Note: the PDK is modified. The flow below ran on ASAP7 with modified .lib files, in which the cells' delays, pin capacitances and power were randomly rescaled. The results are therefore not those of the original ASAP7. The other PDK files (.lef, .gds, wire RC) are unchanged.

**config.mk**
```make
export PLATFORM = asap7
export DESIGN_NAME = clk_ratio_meter
export DESIGN_NICKNAME = d
export VERILOG_FILES = /design/src/rtl/clk_ratio_pkg.sv /design/src/rtl/clk_ratio_edge_sync.sv /design/src/rtl/clk_ratio_meter.sv
export SDC_FILE = /design/constraint.sdc
export NUM_CORES = 1
export LEC_CHECK = 0
export ABC_AREA = 1
export BC_NLDM_LIB_FILES = /design/modified/asap7sc7p5t_AO_RVT_FF_nldm_211120.lib /design/modified/asap7sc7p5t_INVBUF_RVT_FF_nldm_220122.lib /design/modified/asap7sc7p5t_OA_RVT_FF_nldm_211120.lib /design/modified/asap7sc7p5t_SIMPLE_RVT_FF_nldm_211120.lib /design/modified/asap7sc7p5t_SEQ_RVT_FF_nldm_220123.lib
export BUFFER_PORTS_ARGS = -buffer_cell BUFx2_ASAP7_75t_R
export CORE_MARGIN = 0.75
export CORE_UTILIZATION = 50
export CORNER = BC
export CTS_BUF_LIST = BUFx16f_ASAP7_75t_R
export DETAILED_ROUTE_END_ITERATION = 8
export PLACE_DENSITY = 0.82
export SYNTH_ARGS = -nofsm -noshare
export SYNTH_HDL_FRONTEND = slang
export SYNTH_HIERARCHICAL = 1
export SYNTH_MINIMUM_KEEP_SIZE = 0
export SYNTH_SLANG_ARGS = --single-unit
```
**constraint.sdc**
```tcl
# times in ps, capacitances in fF
create_clock -name clk -period 207 [get_ports clk]
set_input_delay 31.05 -clock clk [delete_from_list [all_inputs] [get_ports clk]]
set_output_delay 31.05 -clock clk [all_outputs]
set_load 0.5 [all_outputs]
```
**src/rtl/clk_ratio_pkg.sv**
```systemverilog
// Shared types and default constants for the clock ratio meter.
// Optional duty-cycle comparator is enabled by defining CLK_RATIO_DUTY_CHECK_EN.
package clk_ratio_pkg;

    localparam int DEFAULT_CNT_W    = 16;
    localparam int DEFAULT_DUTY_TOL = 1;

    typedef enum logic [1:0] {
        IDLE = 2'd0,
        HIGH = 2'd1,
        LOW  = 2'd2
    } state_t;

endpackage

```
**src/rtl/clk_ratio_edge_sync.sv**
```systemverilog
// Brings the measured signal into the clk domain and flags its rising/falling edges.
// Two flops resynchronize, the third delays by one cycle for edge detection.
module clk_ratio_edge_sync (
    input  logic clk,
    input  logic rst,
    input  logic i_sig,
    output logic o_rise,
    output logic o_fall
);

    logic r_s1;
    logic r_s2;
    logic r_s3;

    // Synchronizer chain plus one history flop, cleared by reset so no edge is seen at start-up.
    always_ff @(posedge clk) begin
        if (rst) begin
            r_s1 <= 1'b0;
            r_s2 <= 1'b0;
            r_s3 <= 1'b0;
        end else begin
            r_s1 <= i_sig;
            r_s2 <= r_s1;
            r_s3 <= r_s2;
        end
    end

    assign o_rise = r_s2 & ~r_s3;
    assign o_fall = ~r_s2 & r_s3;

endmodule

```
**src/rtl/clk_ratio_meter.sv**
```systemverilog
// Measures the division ratio and high/low split of a slow clock sampled by clk.
// A result is published one cycle after each rising edge that closes a full period.
// Define CLK_RATIO_DUTY_CHECK_EN to build the 50% duty comparator; otherwise duty_ok is 1.
module clk_ratio_meter
    import clk_ratio_pkg::*;
#(
    parameter int CNT_W    = DEFAULT_CNT_W,
    parameter int DUTY_TOL = DEFAULT_DUTY_TOL
) (
    input  logic             clk,
    input  logic             rst,
    input  logic             sig_in,
    output logic             valid_out,
    output logic [CNT_W-1:0] period,
    output logic [CNT_W-1:0] high_cnt,
    output logic [CNT_W-1:0] low_cnt,
    output logic             duty_ok,
    output logic             timeout
);

    localparam logic [CNT_W-1:0] CNT_MAX = '1;

    logic             w_rise;
    logic             w_fall;

    state_t           r_state;
    state_t           w_nextState;

    logic             w_cntLoad;
    logic             w_cntInc;
    logic             w_latchHi;
    logic             w_publish;
    logic             w_timeout;

    logic [CNT_W-1:0] r_cnt;
    logic [CNT_W-1:0] r_hiTmp;
    logic [CNT_W:0]   w_sum;
    logic [CNT_W-1:0] w_periodSat;

    logic             r_valid;
    logic [CNT_W-1:0] r_period;
    logic [CNT_W-1:0] r_highCnt;
    logic [CNT_W-1:0] r_lowCnt;
    logic             r_dutyOk;
    logic             r_timeout;

    clk_ratio_edge_sync u_edgeSync (
        .clk    (clk),
        .rst    (rst),
        .i_sig  (sig_in),
        .o_rise (w_rise),
        .o_fall (w_fall)
    );

    // State register; reset always lands in IDLE so a partial period is never reported.
    always_ff @(posedge clk) begin
        if (rst) begin
            r_state <= IDLE;
        end else begin
            r_state <= w_nextState;
        end
    end

    // Next-state and datapath controls; an edge wins over the counter-full check.
    always_comb begin
        w_nextState = r_state;
        w_cntLoad   = 1'b0;
        w_cntInc    = 1'b0;
        w_latchHi   = 1'b0;
        w_publish   = 1'b0;
        w_timeout   = 1'b0;
        case (r_state)
            IDLE: begin
                if (w_rise) begin
                    w_cntLoad   = 1'b1;
                    w_nextState = HIGH;
                end
            end
            HIGH: begin
                if (w_fall) begin
                    w_latchHi   = 1'b1;
                    w_cntLoad   = 1'b1;
                    w_nextState = LOW;
                end else if (r_cnt == CNT_MAX) begin
                    w_timeout   = 1'b1;
                    w_nextState = IDLE;
                end else begin
                    w_cntInc    = 1'b1;
                end
            end
            LOW: begin
                if (w_rise) begin
                    w_publish   = 1'b1;
                    w_cntLoad   = 1'b1;
                    w_nextState = HIGH;
                end else if (r_cnt == CNT_MAX) begin
                    w_timeout   = 1'b1;
                    w_nextState = IDLE;
                end else begin
                    w_cntInc    = 1'b1;
                end
            end
            default: begin
                w_nextState = IDLE;
            end
        endcase
    end

    // Phase counter: loads 1 on the edge cycle itself so it counts sampled cycles of the phase.
    always_ff @(posedge clk) begin
        if (rst) begin
            r_cnt <= '0;
        end else if (w_cntLoad) begin
            r_cnt <= {{(CNT_W-1){1'b0}}, 1'b1};
        end else if (w_cntInc) begin
            r_cnt <= r_cnt + 1'b1;
        end
    end

    // Holds the high-phase length until the low phase closes the period.
    always_ff @(posedge clk) begin
        if (rst) begin
            r_hiTmp <= '0;
        end else if (w_latchHi) begin
            r_hiTmp <= r_cnt;
        end
    end

    assign w_sum       = {1'b0, r_hiTmp} + {1'b0, r_cnt};
    assign w_periodSat = w_sum[CNT_W] ? CNT_MAX : w_sum[CNT_W-1:0];

    // Published results; they only change on a completed period and hold otherwise.
    always_ff @(posedge clk) begin
        if (rst) begin
            r_valid   <= 1'b0;
            r_period  <= '0;
            r_highCnt <= '0;
            r_lowCnt  <= '0;
        end else begin
            r_valid <= w_publish;
            if (w_publish) begin
                r_period  <= w_periodSat;
                r_highCnt <= r_hiTmp;
                r_lowCnt  <= r_cnt;
            end
        end
    end

    // Sticky timeout: set when a phase overruns the counter, cleared by the next good result.
    always_ff @(posedge clk) begin
        if (rst) begin
            r_timeout <= 1'b0;
        end else if (w_publish) begin
            r_timeout <= 1'b0;
        end else if (w_timeout) begin
            r_timeout <= 1'b1;
        end
    end

`ifdef CLK_RATIO_DUTY_CHECK_EN
    logic [CNT_W-1:0] w_diff;

    // Larger-minus-smaller keeps the high/low difference free of unsigned wrap.
    always_comb begin
        w_diff = (r_hiTmp >= r_cnt) ? (r_hiTmp - r_cnt) : (r_cnt - r_hiTmp);
    end

    // Duty verdict is captured together with the rest of the published results.
    always_ff @(posedge clk) begin
        if (rst) begin
            r_dutyOk <= 1'b0;
        end else if (w_publish) begin
            r_dutyOk <= (w_diff <= CNT_W'(DUTY_TOL));
        end
    end
`else
    // Without the comparator the verdict is simply asserted once out of reset.
    always_ff @(posedge clk) begin
        if (rst) begin
            r_dutyOk <= 1'b0;
        end else begin
            r_dutyOk <= 1'b1;
        end
    end
`endif

    assign valid_out = r_valid;
    assign period    = r_period;
    assign high_cnt  = r_highCnt;
    assign low_cnt   = r_lowCnt;
    assign duty_ok   = r_dutyOk;
    assign timeout   = r_timeout;

endmodule

```
**asap7_excerpts/config.mk**
```make
# From asap7/config.mk (excerpt)
# A value set with ?= is a default, which the design's own settings replace.
export DONT_USE_CELLS          = *x1p*_ASAP7* *xp*_ASAP7*
export DONT_USE_CELLS          += SDF* ICG*
export MIN_ROUTING_LAYER       ?= M2
export MIN_CLK_ROUTING_LAYER   ?= M4
export MAX_ROUTING_LAYER       ?= M7
```
**asap7_excerpts/tech.lef**
```lef
# From asap7/lef/asap7_tech_1x_201209.lef (excerpt)
LAYER M1
  TYPE ROUTING ;
  DIRECTION VERTICAL ;
  PITCH 0.036 ;
  WIDTH 0.018 ;
END M1
LAYER M2
  TYPE ROUTING ;
  DIRECTION HORIZONTAL ;
  WIDTH 0.018 ;
  PITCH 0.045 0.036 ;
END M2
LAYER M3
  TYPE ROUTING ;
  DIRECTION VERTICAL ;
  PITCH 0.036 ;
  WIDTH 0.018 ;
END M3
LAYER M4
  TYPE ROUTING ;
  DIRECTION HORIZONTAL ;
  PITCH 0.048 ;
  WIDTH 0.024 ;
END M4
LAYER M5
  TYPE ROUTING ;
  DIRECTION VERTICAL ;
  PITCH 0.048 ;
  WIDTH 0.024 ;
END M5
LAYER M6
  TYPE ROUTING ;
  DIRECTION HORIZONTAL ;
  PITCH 0.064 ;
  WIDTH 0.032 ;
END M6
LAYER M7
  TYPE ROUTING ;
  DIRECTION VERTICAL ;
  PITCH 0.064 ;
  WIDTH 0.032 ;
  TYPE ROUTING ;
  DIRECTION VERTICAL ;
END M7
# From asap7/lef/asap7sc7p5t_28_R_1x_220121a.lef (excerpt)
SITE asap7sc7p5t
  CLASS CORE ;
  SIZE 0.054 BY 0.270 ;
END asap7sc7p5t
```
**asap7_excerpts/setRC.tcl**
```tcl
# From asap7/setRC.tcl (excerpt)
# Resistance in kohm and capacitance in fF, per um of wire. Final timing uses extracted values instead.
set_layer_rc -layer M2 -resistance 4.62311E-02 -capacitance 1.84542E-01
set_layer_rc -layer M3 -resistance 3.63251E-02 -capacitance 1.53955E-01
set_layer_rc -layer M4 -resistance 2.03083E-02 -capacitance 1.89434E-01
set_layer_rc -layer M5 -resistance 1.93005E-02 -capacitance 1.71593E-01
set_layer_rc -layer M6 -resistance 1.18619E-02 -capacitance 1.76146E-01
set_layer_rc -layer M7 -resistance 1.25311E-02 -capacitance 1.47030E-01
set_wire_rc -signal -resistance 3.23151E-02 -capacitance 1.73323E-01
set_wire_rc -clock -resistance 5.13971E-02 -capacitance 1.44549E-01
```
**asap7_excerpts/modified/cells.lib**
```liberty
/* Modified .lib (not the original ASAP7 values) */
/* Excerpt of the modified library that the flow read. Cells: for some kinds of gate, the type with
   the most instances after synthesis of the first run. Some cells of the worst setup path after
   layout of the first run are included. Some of that path's arcs have their delay table, with only
   the index points near the path's slews and loads. Where several tables fit an arc's edges, the
   slowest sets its delay; tables that set no delay on this path are left out. Further tables are
   examples, with their first few index points only. All files have the units and conditions of the
   first. Everything else is left out. */
/* /design/modified/asap7sc7p5t_AO_RVT_FF_nldm_211120.lib (modified) */
library (asap7sc7p5t_AO_RVT_FF_nldm_211120) {
  delay_model : table_lookup;
  capacitive_load_unit (1,ff);
  leakage_power_unit : "1pW";
  time_unit : "1ps";
  voltage_unit : "1V";
  input_threshold_pct_fall : 50;
  input_threshold_pct_rise : 50;
  nom_voltage : 0.77;
  output_threshold_pct_fall : 50;
  output_threshold_pct_rise : 50;
  slew_lower_threshold_pct_fall : 10;
  slew_lower_threshold_pct_rise : 10;
  slew_upper_threshold_pct_fall : 90;
  slew_upper_threshold_pct_rise : 90;
  lu_table_template (delay_template_7x7_x1) {
    variable_1 : input_net_transition;
    variable_2 : total_output_net_capacitance;
  }
  cell (AOI21x1_ASAP7_75t_R) {
    area : 0.11664;
    leakage_power () {
      value : 112.302;
    }
    pin (Y) {
      direction : output;
      function : "(!A1 * !B) + (!A2 * !B)";
      timing () {
        related_pin : "B";
        timing_sense : negative_unate;
        timing_type : combinational;
        when : "(A1 * !A2)";
        cell_fall (delay_template_7x7_x1) {
          index_1 ("10, 20");
          index_2 ("0.36, 0.72, 1.44");
          values ( \
            "3.38999, 3.95807, 4.95445", \
            "4.22728, 4.98797, 6.27903" \
          );
        }
      }
    }
    pin (A1) {
      direction : input;
      capacitance : 1.45055;
      rise_capacitance : 1.43124;
      fall_capacitance : 1.45055;
    }
    pin (A2) {
      direction : input;
      capacitance : 1.27503;
      rise_capacitance : 1.27394;
      fall_capacitance : 1.27503;
    }
    pin (B) {
      direction : input;
      capacitance : 1.4527;
      rise_capacitance : 1.4527;
      fall_capacitance : 1.44978;
    }
  }
}
/* /design/modified/asap7sc7p5t_INVBUF_RVT_FF_nldm_220122.lib (modified) */
library (asap7sc7p5t_INVBUF_RVT_FF_nldm_211120) {
  lu_table_template (delay_template_7x7_x1) {
    variable_1 : input_net_transition;
    variable_2 : total_output_net_capacitance;
  }
  power_lut_template (power_template_7x7_x1) {
    variable_1 : input_transition_time;
    variable_2 : total_output_net_capacitance;
  }
  cell (BUFx2_ASAP7_75t_R) {
    area : 0.0729;
    leakage_power () {
      value : 126.119;
    }
    pin (Y) {
      direction : output;
      function : "A";
      timing () {
        related_pin : "A";
        timing_sense : positive_unate;
        timing_type : combinational;
        cell_rise (delay_template_7x7_x1) {
          index_1 ("5, 10");
          index_2 ("1.44, 2.88, 5.76");
          values ( \
            "8.59811, 10.1477, 12.8954", \
            "9.63125, 11.1769, 13.9263" \
          );
        }
      }
    }
    pin (A) {
      direction : input;
      capacitance : 0.605894;
      rise_capacitance : 0.605894;
      fall_capacitance : 0.605541;
    }
  }
  cell (INVx1_ASAP7_75t_R) {
    area : 0.04374;
    leakage_power () {
      value : 25.4406;
    }
    pin (Y) {
      direction : output;
      function : "!A";
      internal_power () {
        related_pin : "A";
        rise_power (power_template_7x7_x1) {
          index_1 ("5, 10");
          index_2 ("0.72, 1.44");
          values ( \
            "0.195142, 0.200979", \
            "0.187889, 0.191401" \
          );
        }
      }
    }
    pin (A) {
      direction : input;
      capacitance : 0.772599;
      rise_capacitance : 0.772556;
      fall_capacitance : 0.772599;
    }
  }
  cell (INVx2_ASAP7_75t_R) {
    area : 0.05832;
    pin (Y) {
      direction : output;
      function : "!A";
      timing () {
        related_pin : "A";
        timing_sense : negative_unate;
        timing_type : combinational;
        cell_rise (delay_template_7x7_x1) {
          index_1 ("20, 40");
          index_2 ("2.88, 5.76, 11.52");
          values ( \
            "8.10929, 11.404, 16.8976", \
            "10.7648, 15.2353, 21.8472" \
          );
        }
      }
    }
    pin (A) {
      direction : input;
      capacitance : 1.49211;
      rise_capacitance : 1.49102;
      fall_capacitance : 1.49211;
    }
  }
}
/* /design/modified/asap7sc7p5t_OA_RVT_FF_nldm_211120.lib (modified) */
library (asap7sc7p5t_OA_RVT_FF_nldm_211120) {
  lu_table_template (delay_template_7x7_x1) {
    variable_1 : input_net_transition;
    variable_2 : total_output_net_capacitance;
  }
  cell (OAI21x1_ASAP7_75t_R) {
    area : 0.11664;
    leakage_power () {
      value : 118.131;
    }
    pin (Y) {
      direction : output;
      function : "(!A1 * !A2) + (!B)";
      timing () {
        related_pin : "A1";
        timing_sense : negative_unate;
        timing_type : combinational;
        cell_rise (delay_template_7x7_x1) {
          index_1 ("10, 20");
          index_2 ("2.88, 5.76");
          values ( \
            "10.1663, 15.2148", \
            "12.3907, 17.4804" \
          );
        }
      }
    }
    pin (A1) {
      direction : input;
      capacitance : 1.04094;
      rise_capacitance : 1.04094;
      fall_capacitance : 1.02893;
    }
    pin (A2) {
      direction : input;
      capacitance : 0.906293;
      rise_capacitance : 0.905192;
      fall_capacitance : 0.906293;
    }
    pin (B) {
      direction : input;
      capacitance : 1.15827;
      rise_capacitance : 1.15775;
      fall_capacitance : 1.15827;
    }
  }
}
/* /design/modified/asap7sc7p5t_SIMPLE_RVT_FF_nldm_211120.lib (modified) */
library (asap7sc7p5t_SIMPLE_RVT_FF_nldm_250407) {
  lu_table_template (delay_template_7x7) {
    variable_1 : input_net_transition;
    variable_2 : total_output_net_capacitance;
  }
  power_lut_template (power_template_7x7) {
    variable_1 : input_transition_time;
    variable_2 : total_output_net_capacitance;
  }
  cell (AND2x2_ASAP7_75t_R) {
    area : 0.08748;
    cell_leakage_power : 119.72;
    leakage_power () {
      value : 119.72;
    }
    pin (Y) {
      direction : output;
      function : "(A * B)";
      timing () {
        related_pin : "A";
        timing_sense : positive_unate;
        timing_type : combinational;
        cell_rise (delay_template_7x7) {
          index_1 ("5, 10, 20");
          index_2 ("1.44, 2.88");
          values ( \
            "7.6231, 8.9284", \
            "8.13192, 9.43597", \
            "9.03999, 10.351" \
          );
        }
      }
      internal_power () {
        related_pin : "B";
        rise_power (power_template_7x7) {
          index_1 ("5, 10");
          index_2 ("1.44, 2.88");
          values ( \
            "1.1203, 1.15771", \
            "1.10336, 1.13606" \
          );
        }
      }
    }
    pin (A) {
      direction : input;
      capacitance : 0.62208;
      rise_capacitance : 0.62208;
      fall_capacitance : 0.60966;
    }
    pin (B) {
      direction : input;
      capacitance : 0.634712;
      rise_capacitance : 0.633753;
      fall_capacitance : 0.634712;
    }
  }
  cell (FAx1_ASAP7_75t_R) {
    area : 0.20412;
    pin (CON) {
      direction : output;
      function : "(!A * !B) + (!A * !CI) + (!B * !CI)";
      timing () {
        related_pin : "CI";
        timing_sense : negative_unate;
        timing_type : combinational;
        when : "(!A * B)";
        cell_rise (delay_template_7x7) {
          index_1 ("5, 10, 20");
          index_2 ("1.44, 2.88, 5.76, 11.52");
          values ( \
            "9.37278, 13.4612, 21.5262, 37.576", \
            "10.1561, 14.2739, 22.3646, 38.4171", \
            "11.8107, 15.9328, 24.0531, 40.1541" \
          );
        }
      }
    }
    pin (SN) {
      direction : output;
      function : "(A * B * !CI) + (A * !B * CI) + (!A * B * CI) + (!A * !B * !CI)";
    }
    pin (A) {
      direction : input;
      capacitance : 1.81852;
      rise_capacitance : 1.81852;
      fall_capacitance : 1.81685;
    }
    pin (B) {
      direction : input;
      capacitance : 1.99536;
      rise_capacitance : 1.99245;
      fall_capacitance : 1.99536;
    }
    pin (CI) {
      direction : input;
      capacitance : 1.46965;
      rise_capacitance : 1.46765;
      fall_capacitance : 1.46965;
    }
  }
  cell (MAJx2_ASAP7_75t_R) {
    area : 0.13122;
    cell_leakage_power : 157.536;
    leakage_power () {
      value : 157.536;
    }
    pin (Y) {
      direction : output;
      function : "(A * B) + (A * C) + (B * C)";
    }
    pin (A) {
      direction : input;
      capacitance : 0.587479;
      rise_capacitance : 0.587479;
      fall_capacitance : 0.587207;
    }
    pin (B) {
      direction : input;
      capacitance : 1.11312;
      rise_capacitance : 1.10329;
      fall_capacitance : 1.11312;
    }
    pin (C) {
      direction : input;
      capacitance : 0.958583;
      rise_capacitance : 0.956314;
      fall_capacitance : 0.958583;
    }
  }
  cell (NAND2x1_ASAP7_75t_R) {
    area : 0.08748;
    cell_leakage_power : 58.4182;
    leakage_power () {
      value : 58.4182;
    }
    pin (Y) {
      direction : output;
      function : "(!A) + (!B)";
      timing () {
        related_pin : "A";
        timing_sense : negative_unate;
        timing_type : combinational;
        cell_rise (delay_template_7x7) {
          index_1 ("5, 10");
          index_2 ("0.72, 1.44, 2.88");
          values ( \
            "7.13454, 8.97662, 12.5574", \
            "8.64246, 10.4955, 14.1007" \
          );
        }
      }
    }
    pin (A) {
      direction : input;
      capacitance : 1.23004;
      rise_capacitance : 1.23004;
      fall_capacitance : 1.19165;
    }
    pin (B) {
      direction : input;
      capacitance : 1.23183;
      rise_capacitance : 1.22999;
      fall_capacitance : 1.23183;
    }
  }
  cell (NOR2x1_ASAP7_75t_R) {
    area : 0.08748;
    cell_leakage_power : 56.4237;
    leakage_power () {
      value : 56.4237;
    }
    pin (Y) {
      direction : output;
      function : "(!A * !B)";
      timing () {
        related_pin : "B";
        timing_sense : negative_unate;
        timing_type : combinational;
        cell_rise (delay_template_7x7) {
          index_1 ("40, 80");
          index_2 ("0.72, 1.44");
          values ( \
            "10.6833, 14.0484", \
            "13.5705, 17.9762" \
          );
        }
      }
    }
    pin (A) {
      direction : input;
      capacitance : 0.882446;
      rise_capacitance : 0.852728;
      fall_capacitance : 0.882446;
    }
    pin (B) {
      direction : input;
      capacitance : 0.894394;
      rise_capacitance : 0.894394;
      fall_capacitance : 0.892806;
    }
  }
  cell (XOR2x2_ASAP7_75t_R) {
    area : 0.16038;
    cell_leakage_power : 233.426;
    leakage_power () {
      value : 233.426;
    }
    pin (Y) {
      direction : output;
      function : "(A * !B) + (!A * B)";
      timing () {
        related_pin : "A";
        timing_sense : non_unate;
        timing_type : combinational;
        cell_rise (delay_template_7x7) {
          index_1 ("5, 10, 20");
          index_2 ("1.44, 2.88, 5.76");
          values ( \
            "23.4709, 26.0977, 30.5693", \
            "24.9618, 27.5928, 32.0635", \
            "27.5547, 30.1879, 34.6614" \
          );
        }
      }
    }
    pin (A) {
      direction : input;
      capacitance : 0.866369;
      rise_capacitance : 0.799286;
      fall_capacitance : 0.866369;
    }
    pin (B) {
      direction : input;
      capacitance : 0.941114;
      rise_capacitance : 0.941114;
      fall_capacitance : 0.935424;
    }
  }
}
/* /design/modified/asap7sc7p5t_SEQ_RVT_FF_nldm_220123.lib (modified) */
library (asap7sc7p5t_SEQ_RVT_FF_nldm_220123) {
  lu_table_template (delay_template_7x7) {
    variable_1 : input_net_transition;
    variable_2 : total_output_net_capacitance;
  }
  power_lut_template (passive_power_template_7x1) {
    variable_1 : input_transition_time;
  }
  cell (DFFHQNx1_ASAP7_75t_R) {
    area : 0.2916;
    leakage_power () {
      value : 179.331;
    }
    pin (QN) {
      direction : output;
      function : "IQN";
      timing () {
        related_pin : "CLK";
        timing_sense : non_unate;
        timing_type : rising_edge;
        cell_fall (delay_template_7x7) {
          index_1 ("5, 10, 20");
          index_2 ("5.76, 11.52");
          values ( \
            "42.8617, 55.4226", \
            "44.1609, 56.7094", \
            "46.4668, 59.041" \
          );
        }
      }
    }
    pin (CLK) {
      direction : input;
      capacitance : 0.396728;
      rise_capacitance : 0.393261;
      fall_capacitance : 0.396728;
      internal_power () {
        when : "(!D * !QN)";
        fall_power (passive_power_template_7x1) {
          index_1 ("5, 10, 20");
          values ( \
            "0.766435, 0.760248, 0.754742" \
          );
        }
      }
    }
    pin (D) {
      direction : input;
      capacitance : 0.472226;
      rise_capacitance : 0.472226;
      fall_capacitance : 0.470635;
    }
    ff (IQN,IQNN) {
      clocked_on : "CLK";
      next_state : "!D";
    }
  }
}
```
The following results are with the modified .lib, not the original.
### Word level (Yosys, flattened, before mapping)

Cells that the tools add are included.
Widths: inputs -> output; s select.

* register bits after elaboration: 88
* input bits: 3
* output and inout bits: 51
* word-level logic and storage cells: 50

* $add $sub $neg: 2
* equality and inequality tests: 4
* muxes and demuxes: 22
* bitwise logic cells: 4
* reductions and logical operators: 5

Operators by type and width (number)
* $add 16x16->17: 1
* $add 16x1->16 const B: 1
* $eq 16x16->1 const B: 1
* $mux 16: 1
* $mux 1: 13
* $mux 2: 4
* $pmux 1 s2: 3
* $pmux 2 s3: 1
* $reduce_or 2->1: 3
* $and 1x1->1: 2
* $eq 2x1->1 const B: 1
* $eq 2x2->1 const B: 1
* $logic_not 2->1: 1
* $ne 2x1->1 const B: 1
* $not 1->1: 2
* $reduce_bool 2->1: 1

### Longest topological paths before layout

Gate-level depths: netlist of the first run.

* depth after elaboration: 6
* gate-level depth with buffers: 13
* mapped depth without buffers: 11

### Modules after synthesis

The synthesis of the first run kept the hierarchy.

By module, submodules not included
* clk_ratio_meter: times used 1, cells an instance 575, area each 68.307 sq um, sequential area each 24.786 sq um
* clk_ratio_edge_sync: times used 1, cells an instance 11, area each 1.443 sq um, sequential area each 0.875 sq um

### Worst setup path after synthesis of the first run

OpenSTA, ideal clock, no wires.

* kind: reg-to-reg
* start point: register r_hiTmp[0]
* end point: register r_period[8], in the netlist period[8]
* data arrival time: 137.1 ps
* required time: 194.1 ps
* path slack: 57.1 ps
* stages on the path, launching flop included: 11
* path buffers: 0
* clock period less this slack: 149.9 ps
* cell sequence: DFFHQNx1 NOR2x1 INVx1 FAx1 INVx1 AOI21x1 OAI21x1 OAI21x1 XNOR2x2 AND2x2 OAI21x1

* word-level cells in the longest chain between the ends: 2

RTL lines
* start, declared: RTL line clk_ratio_meter.sv:36 `logic [CNT_W-1:0] r_hiTmp;`
* start signal, assigned: RTL line clk_ratio_meter.sv:125 `r_hiTmp <= r_cnt;`
* $add 16x16->17: RTL line clk_ratio_meter.sv:129 `assign w_sum = {1'b0, r_hiTmp} + {1'b0, r_cnt};`
* $mux 16: RTL line clk_ratio_meter.sv:130 `assign w_periodSat = w_sum[CNT_W] ? CNT_MAX : w_sum[CNT_W-1:0];`
* end signal, assigned: RTL line clk_ratio_meter.sv:142 `r_period <= w_periodSat;`
* end, declared: RTL line clk_ratio_meter.sv:41 `logic [CNT_W-1:0] r_period;`

Every way passes these cells.
A chain may end at the register's enable or synchronous reset.

### Final worst setup path of the first run

* start point: register r_cnt[0]
* end point: register r_period[11], in the netlist period[11]

* word-level cells in the longest chain between the ends: 2

RTL lines
* start, declared: RTL line clk_ratio_meter.sv:35 `logic [CNT_W-1:0] r_cnt;`
* start signal, assigned: RTL line clk_ratio_meter.sv:114 `r_cnt <= {{(CNT_W-1){1'b0}}, 1'b1};`
* start signal, assigned: RTL line clk_ratio_meter.sv:116 `r_cnt <= r_cnt + 1'b1;`
* $add 16x16->17: RTL line clk_ratio_meter.sv:129
* $mux 16: RTL line clk_ratio_meter.sv:130

Every way passes these cells.

### Use of the excerpt's cells after synthesis of the first run

Instances and area
* INVx1: number 144, area 6.299 sq um
* DFFHQNx1: number 88, area 25.661 sq um
* AND2x2: number 56, area 4.899 sq um
* OAI21x1: number 38, area 4.432 sq um
* NOR2x1: number 33, area 2.887 sq um
* AOI21x1: number 31, area 3.616 sq um
* NAND2x1: number 16, area 1.400 sq um
* BUFx2: number 10, area 0.729 sq um
* MAJx2: number 9, area 1.181 sq um
* INVx2: number 7, area 0.408 sq um
* XOR2x2: number 5, area 0.802 sq um
* FAx1: number 1, area 0.204 sq um
* types not in the excerpt (20): number 148, area 17.234 sq um
* total: number 586, area 69.751 sq um

### Worst setup path after layout of the first run, arc by arc

Extracted parasitics: loads include the wires, and delays are computed at the effective capacitance, not at the whole load.

* kind: reg-to-reg
* clock arrival at the launching flip-flop: 25.2 ps

Arcs
* DFFHQNx1: arc CLK->QN, edges rise->fall, input wire delay 0.0 ps, input slew 5.6 ps, load 8.42 fF, cell delay 48.4 ps
* NOR2x1: arc B->Y, edges fall->rise, input wire delay 1.1 ps, input slew 45.4 ps, load 1.42 fF, cell delay 14.5 ps
* INVx1: arc A->Y, edges rise->fall, input wire delay 0.1 ps, input slew 18.7 ps, load 1.50 fF, cell delay 7.2 ps
* FAx1: arc CI->CON, edges fall->rise, input wire delay 0.1 ps, input slew 8.8 ps, load 3.08 fF, cell delay 14.6 ps
* INVx1: arc A->Y, edges rise->fall, input wire delay 0.1 ps, input slew 28.4 ps, load 1.55 fF, cell delay 8.4 ps
* AOI21x1: arc B->Y, edges fall->rise, input wire delay 0.1 ps, input slew 10.4 ps, load 0.97 fF, cell delay 6.0 ps
* OAI21x1: arc A2->Y, edges rise->fall, input wire delay 0.1 ps, input slew 7.2 ps, load 2.20 fF, cell delay 6.5 ps
* OAI21x1: arc A1->Y, edges fall->rise, input wire delay 0.3 ps, input slew 10.5 ps, load 3.25 fF, cell delay 10.8 ps
* AOI21x1: arc A2->Y, edges rise->fall, input wire delay 0.5 ps, input slew 17.3 ps, load 11.35 fF, cell delay 17.4 ps
* INVx2: arc A->Y, edges fall->rise, input wire delay 0.6 ps, input slew 35.5 ps, load 5.64 fF, cell delay 14.0 ps
* AOI21x1: arc B->Y, edges rise->fall, input wire delay 0.4 ps, input slew 18.2 ps, load 1.00 fF, cell delay 5.3 ps
* OAI21x1: arc A2->Y, edges fall->rise, input wire delay 0.1 ps, input slew 6.4 ps, load 0.56 fF, cell delay 5.2 ps

* data arrival time: 186.8 ps
* required time: 220.4 ps
* path slack: 33.6 ps

The following results are with the modified .lib, not the original.
==> results.sh, run 1 <==
export IMPL_place_area_sq_um=74.93
export IMPL_crit_family="compound AO/OA/AOI/OAI gates"
export IMPL_final_layout_size_suffix_gt1_frac=0.3198
export IMPL_cts_tree="built"
export IMPL_startpoint="r_cnt[0]"
export IMPL_num_vias=4667
export IMPL_worstPathMaxFanout=12
export IMPL_cp_buffers_inverters=3
export IMPL_yosys_warnings=33
export IMPL_finalMaxSlewViolations=0
export IMPL_synthFlopType="DFFHQNx1"
export IMPL_synthCells=586
export IMPL_grt_util_all_layers=0.08863
export IMPL_cts_buffer_depth=2
export IMPL_setup_viol=0
export IMPL_slowest_stage="DFFHQNx1"
export IMPL_synthArstFlopShare=0
export IMPL_timing_rr_start="r_cnt[0]"
export IMPL_ys_ff_latch=88
export IMPL_grt_pass1_vias=4494
export IMPL_syn_nets=590
export IMPL_fin_crit_ps=173.4
export IMPL_critPathKind="flop to flop"
export IMPL_crit_required_ps=220
export IMPL_firstDrtPassIters=2
export IMPL_ys_seq_area_frac=0.3679
export IMPL_min_period_over_period=0.8379
export IMPL_grt_remaining_overflow=0
export IMPL_vias_per_cell=6.420
export IMPL_num_antenna_cells=0
export IMPL_rr_endpoint="period[11]"
export IMPL_r2r_slack_ps=34
export IMPL_ir_drop_v=0.01005
export IMPL_holdWs_ps=10.03
export IMPL_n_fill_cell=711
export IMPL_die_area_sq_um=177.2
export IMPL_dpl_hpwl_um=943.5
export IMPL_cp_num_cells=11
export IMPL_routed_wl_mm=1.203
export IMPL_layout_cells_non_filler=727
export IMPL_setup_tns_final_ps=0
export IMPL_synthTopCellsByArea="DFFHQNx1, INVx1, AND2x2, OAI21x1, AOI22x1"
export IMPL_hold_violations=0
export IMPL_cts_setup_buffers=0
export IMPL_cap_violations=0
export IMPL_power_density_nw_per_um2=22550
export IMPL_slew_headroom=0.7619
export IMPL_start_util=0.5103
export IMPL_fin_nets=641
export IMPL_globalplace_congestion=0.5423
export IMPL_end_kind="flop"
export IMPL_synth_most_common_cell="INVx1"
export IMPL_synth_top_area_frac=0.3679
export IMPL_cts_resized_gates=0
export IMPL_cts_root_buf="BUFx16f"
export IMPL_skew_ps=2.390
export IMPL_core_area_sq_um=136.7
export IMPL_reg2reg_depth=11
export IMPL_netlist_area_sq_um=69.75
export IMPL_fmax_ghz=5.766
export IMPL_ant_nets=0
export IMPL_die_width_um=13.31
export IMPL_path_clk_slew_ps=6
export IMPL_grt_max_degree=31
export IMPL_cpPeakStageDelay_ps=48
export IMPL_synthTopCellsByCount="INVx1, DFFHQNx1, AND2x2, OAI21x1"
export IMPL_leakage_nw=67.20
export IMPL_numCtsBuffers=9
export IMPL_cts_htree_levels=3
export IMPL_outcome="finished clean"
export IMPL_post_place_cells=712
export IMPL_finalInstanceArea_sq_um=78.25
export IMPL_tightestPinTransition_ps=76.18
export IMPL_avgSynthCellArea_sq_um=0.1190
export IMPL_synth_area_leader_cell="DFFHQNx1"
export IMPL_io_buffers=53
export IMPL_cp_endpoint="period[11]"
export IMPL_first_iter_violations=112
export IMPL_route_detailed_drc=0
export IMPL_ioPinCount=54
export IMPL_worstPathCellList="NOR2x1, INVx1, FAx1, INVx1, AOI21x1, OAI21x1, OAI21x1, AOI21x1, INVx2, AOI21x1, OAI21x1"
export IMPL_start_kind="flop"
export IMPL_p_total_mw=1.764
export IMPL_crit_arrival_ps=187
export IMPL_rows=43
export IMPL_cts_sinks=88
export IMPL_area_growth_pct=12.19
export IMPL_synth_cell_type_count=32
export IMPL_rsz0062_at_grt="no"
export IMPL_worstHoldPathType="input port to flop"
export IMPL_insertion_delay_ps=25
export IMPL_postCtsHoldBufs=0
export IMPL_grt_pass1_wl_mm=2.037
export IMPL_die_h_um=13.31
export IMPL_drt_wirelength_per_cell_um=1.655
==> worst reg2reg max path: cells and delay by family, from the launching register on <==
kind,cells,stage delay (ps)
AO/OA/AOI/OAI,6,53
buffers and inverters,3,30
flip-flops,1,48
AND/OR/NAND/NOR,1,15
adder cells (fa/ha/maj),1,15
==> cell type report <==
cell class,count,area [sq um],share of cell area
Clock buffer,9,2.887,0.03689
Clock inverter,6,0.4374,0.005590
Inverter,152,6.809,0.08701
Multi-Input combinational cell,326,35.36,0.4518
Sequential cell,88,25.66,0.3279
Tap cell,86,2.508,0.03205
Timing Repair Buffer,60,4.593,0.05869
==> cells by family after synthesis <==
family	synth area share
AOI/OAI and AO/OA	0.2761
xor gates and xnor gates	0.02320
adders and majority gates	0.01986
buffers and inverters	0.1252
DFF	0.3679
and+or+nand+nor	0.1877
==> power by group <==
| group | switching (mW) | internal (mW) |
|---|---|---|
| clock network | 0.246 | 0.760 |
| logic | 0.0338 | 0.0314 |
| registers | 0.00465 | 0.688 |
==> stage by stage <==
step | setup WS (ps) | utilization
5_1_grt | 23.29 | 0.5725
6_report | 33.56 | 0.5725
2_1_floorplan | 57.05 | -
4_1_cts | 33.36 | 0.5725
3_3_place_gp | 39.71 | 0.5482
3_5_place_dp | 34.32 | 0.5482
==> layer usage <==
layer | global-route usage | wire length [um] | share of wire | up-vias
M2 | 0.1982 | 486 | 0.40 | 2478
M5 | 0.03043 | 34 | 0.028 | 2
M7 | 0 | 0 | 0 | -
M1 | - | - | - | 1935
M4 | 0.02475 | 90 | 0.075 | 40
M3 | 0.1789 | 590 | 0.49 | 212
M6 | 0 | 0 | 0 | 0
==> placed cells by master, fill, tap and decap left out, drive strengths merged <==
master / count
AOI21: 31
BUF: 69
XOR2: 6
AND4: 3
FA: 1
AOI221: 1
INV: 158
OA21: 33
OAI22: 2
DFFHQN: 88
OAI21: 38
AOI211: 4
MAJ: 9
NOR2: 36
AND2: 57
AND3: 29
OA22: 3
XNOR2: 4
AO21: 21
AOI22: 30
NAND2: 18
==> flip-flops by register name, summed over array words and instances (netlist names) <==
signal           flops
high_cnt            16
low_cnt             16
period              16
r_cnt               16
r_hiTmp             16
r_state              2
duty_ok              1
timeout              1
u_edgeSync/r_s1      1
u_edgeSync/r_s2      1
u_edgeSync/r_s3      1
valid_out            1
==> worst min path at each step <==
stage,start,to,slack (ps),cells after the start
2_1_floorplan,u_edgeSync/r_s1,u_edgeSync/r_s2,27,1
3_3_place_gp,u_edgeSync/r_s1,u_edgeSync/r_s2,27,1
3_5_place_dp,u_edgeSync/r_s1,u_edgeSync/r_s2,28,1
4_1_cts,sig_in,u_edgeSync/r_s1,9,2
5_1_grt,sig_in,u_edgeSync/r_s1,9,2
6_report,sig_in,u_edgeSync/r_s1,10,2
Power figures use the tool's default switching activity.
==> inputs of run 2 (changes only) <==
--- a/config.mk
+++ b/config.mk
@@ -5,7 +5,7 @@
 export SDC_FILE = /design/constraint.sdc
 export NUM_CORES = 1
 export LEC_CHECK = 0
-export ABC_AREA = 1
+export ABC_AREA = 0
 export BC_NLDM_LIB_FILES = /design/modified/asap7sc7p5t_AO_RVT_FF_nldm_211120.lib /design/modified/asap7sc7p5t_INVBUF_RVT_FF_nldm_220122.lib /design/modified/asap7sc7p5t_OA_RVT_FF_nldm_211120.lib /design/modified/asap7sc7p5t_SIMPLE_RVT_FF_nldm_211120.lib /design/modified/asap7sc7p5t_SEQ_RVT_FF_nldm_220123.lib
 export BUFFER_PORTS_ARGS = -buffer_cell BUFx2_ASAP7_75t_R
 export CORE_MARGIN = 0.75
@@ -13,7 +13,7 @@
 export CORNER = BC
 export CTS_BUF_LIST = BUFx16f_ASAP7_75t_R
 export DETAILED_ROUTE_END_ITERATION = 8
-export PLACE_DENSITY = 0.82
+export PLACE_DENSITY = 0.85
 export SYNTH_ARGS = -nofsm -noshare
 export SYNTH_HDL_FRONTEND = slang
 export SYNTH_HIERARCHICAL = 1
==> constraint.sdc (replaced) <==
# times in ps, capacitances in fF
create_clock -name clk -period 144 [get_ports clk]
set_input_delay 21.6 -clock clk [delete_from_list [all_inputs] [get_ports clk]]
set_output_delay 21.6 -clock clk [all_outputs]
set_load 0.5 [all_outputs]
The following results are with the modified .lib, not the original.
==> results.sh, run 2 <==
export IMPL_end_kind="flop"
export IMPL_worstPathMaxFanout=2
export IMPL_hold_violations=0
export IMPL_cts_root_buf="BUFx16f"
export IMPL_synth_cell_type_count=42
export IMPL_synthFlopType="DFFHQNx1"
export IMPL_holdWs_ps=1.737
export IMPL_post_place_cells=665
export IMPL_setup_viol=29
export IMPL_ant_nets=0
export IMPL_violations="setup timing"
export IMPL_die_area_sq_um=164.5
export IMPL_fin_crit_ps=167.2
export IMPL_synth_most_common_cell="DFFHQNx1"
export IMPL_seqCellArea_sq_um=25.75
export IMPL_grt_pass1_wl_mm=1.948
export IMPL_fin_util=0.6497
export IMPL_core_area_sq_um=124.9
export IMPL_grt_pass1_vias=4254
export IMPL_synthArstFlopShare=0
export IMPL_numCtsBuffers=9
export IMPL_cts_sinks=88
export IMPL_crit_required_ps=160
export IMPL_postCtsHoldBufs=0
export IMPL_num_vias=4581
export IMPL_die_h_um=12.83
export IMPL_routed_wl_mm=1.207
export IMPL_layout_cells_non_filler=695
export IMPL_ir_drop_v=0.03465
export IMPL_final_common_cell="BUFx3"
export IMPL_power_density_nw_per_um2=33250
export IMPL_ys_ff_latch=88
export IMPL_drt_wirelength_per_cell_um=1.737
export IMPL_crit_arrival_ps=183
export IMPL_multi_input_area_sq_um=31.51
export IMPL_die_width_um=12.83
export IMPL_cts_htree_levels=3
export IMPL_first_iter_violations=90
export IMPL_yosys_warnings=33
export IMPL_fin_nets=612
export IMPL_synth_top_area_frac=0.4000
export IMPL_critPathKind="flop to flop"
export IMPL_synth_area_leader_cell="DFFHQNx1"
export IMPL_start_kind="flop"
export IMPL_path_clk_slew_ps=7
export IMPL_leakage_nw=82.81
export IMPL_cts_tree="built"
export IMPL_cts_buffer_depth=2
export IMPL_firstDrtPassIters=3
export IMPL_route_detailed_drc=0
export IMPL_grt_max_degree=24
export IMPL_min_period_over_period=1.161
export IMPL_num_antenna_cells=0
export IMPL_synthTopCellsByCount="DFFHQNx1, INVx1, BUFx2, NAND2x1, OA211x2"
export IMPL_n_fill_cell=526
export IMPL_ioPinCount=54
export IMPL_synthTopCellsByArea="DFFHQNx1, INVx1, BUFx2, XNOR2x2, OAI22x1"
export IMPL_layout_common_cells="BUFx3, INVx1, DFFHQNx1"
export IMPL_worstHoldPathType="input port to flop"
export IMPL_dpl_hpwl_um=908.7
export IMPL_netlist_area_sq_um=64.15
export IMPL_globalplace_congestion=0.5461
export IMPL_insertion_delay_ps=26
export IMPL_final_layout_size_suffix_gt1_frac=0.4878
export IMPL_grt_util_all_layers=0.09202
export IMPL_vias_per_cell=6.591
export IMPL_io_buffers=53
export IMPL_rsz0062_at_grt="yes"
export IMPL_grt_remaining_overflow=0
export IMPL_ys_seq_area_frac=0.4000
export IMPL_rows=41
export IMPL_avgSynthCellArea_sq_um=0.1339
export IMPL_area_growth_pct=26.52
export IMPL_fmax_ghz=5.981
export IMPL_synthCells=479
export IMPL_syn_nets=483
export IMPL_slew_headroom=0.8780
export IMPL_cap_violations=0
export IMPL_skew_ps=2.729
export IMPL_worst_slack_ps=-23.20
export IMPL_tightestPinTransition_ps=39.03
export IMPL_finalMaxSlewViolations=0
export IMPL_outcome="complete, but fails checks"
export IMPL_start_util=0.5135
## run 2: what timing repair did
action,in CTS,in global routing
endpoints found under the setup margin,30,31
gates resized for setup,7,3
pin swaps,29,21
setup buffers,11,4
cloned,0,0
## run 2: area by class of cell
type	count	share of cell area
Clock buffer	10	0.03952
Clock inverter	6	0.004670
Inverter	82	0.04437
Multi-Input combinational cell	263	0.3882
Sequential cell	88	0.3172
Tap cell	82	0.02946
Timing Repair Buffer	164	0.1766
## run 2: worst paths after layout
| path | from | endpoint | slack (ps) | cells past startpoint |
|---|---|---|---|---|
| max | r_cnt[3] | period[15] | -23 | 8 |
| min | sig_in | u_edgeSync/r_s1 | 2 | 2 |
| max reg2reg | r_cnt[3] | period[15] | -23 | 8 |
| min reg2reg | high_cnt[3] | high_cnt[3] | 28 | 1 |
## run 2: cells by family after synthesis
family,count (synthesis),synth area share
compound gates,115,0.2255
buf+inv,128,0.1120
fa+ha+maj,14,0.02977
simple gates,101,0.1486
xor+xnor,33,0.08409
flops,88,0.4000
## run 2: worst max-delay path: stages (launching register included)
cell and delay (ps):
DFFHQNx1 33, BUFx3 10, XNOR2x2 24, OR4x1 22, OA221x2 19, OA222x2 17
OR3x1 18, AND4x1 7, OAI22x1 6
## run 2: metal layers
metal  GRT usage  vias up  routed length, um
M1             -     1817                  -
M2        0.2006     2455                451
M6             0        0                  0
M5       0.03572        0                 40
M3        0.1893      264                601
M7             0        -                  0
M4       0.02295       45                114
## run 2: power by group
part	switching, mW	internal [mW]
Sequential	0.00537	0.992
Combinational	0.0512	0.0868
Clock	0.358	1.21
## run 2: stage by stage
step                setup WS [ps]  cell area [sq um]  total power [mW]  setup TNS [ps]
CTS                        -23.11              80.70             2.699          -427.1
global route               -27.87              81.17             2.735          -571.8
floorplan                  -31.30              64.46             1.091          -570.5
global placement           -25.71              75.99             1.138          -509.0
detailed placement         -28.02              75.99             1.139          -556.3
finish                     -23.20              81.17             2.699          -426.8
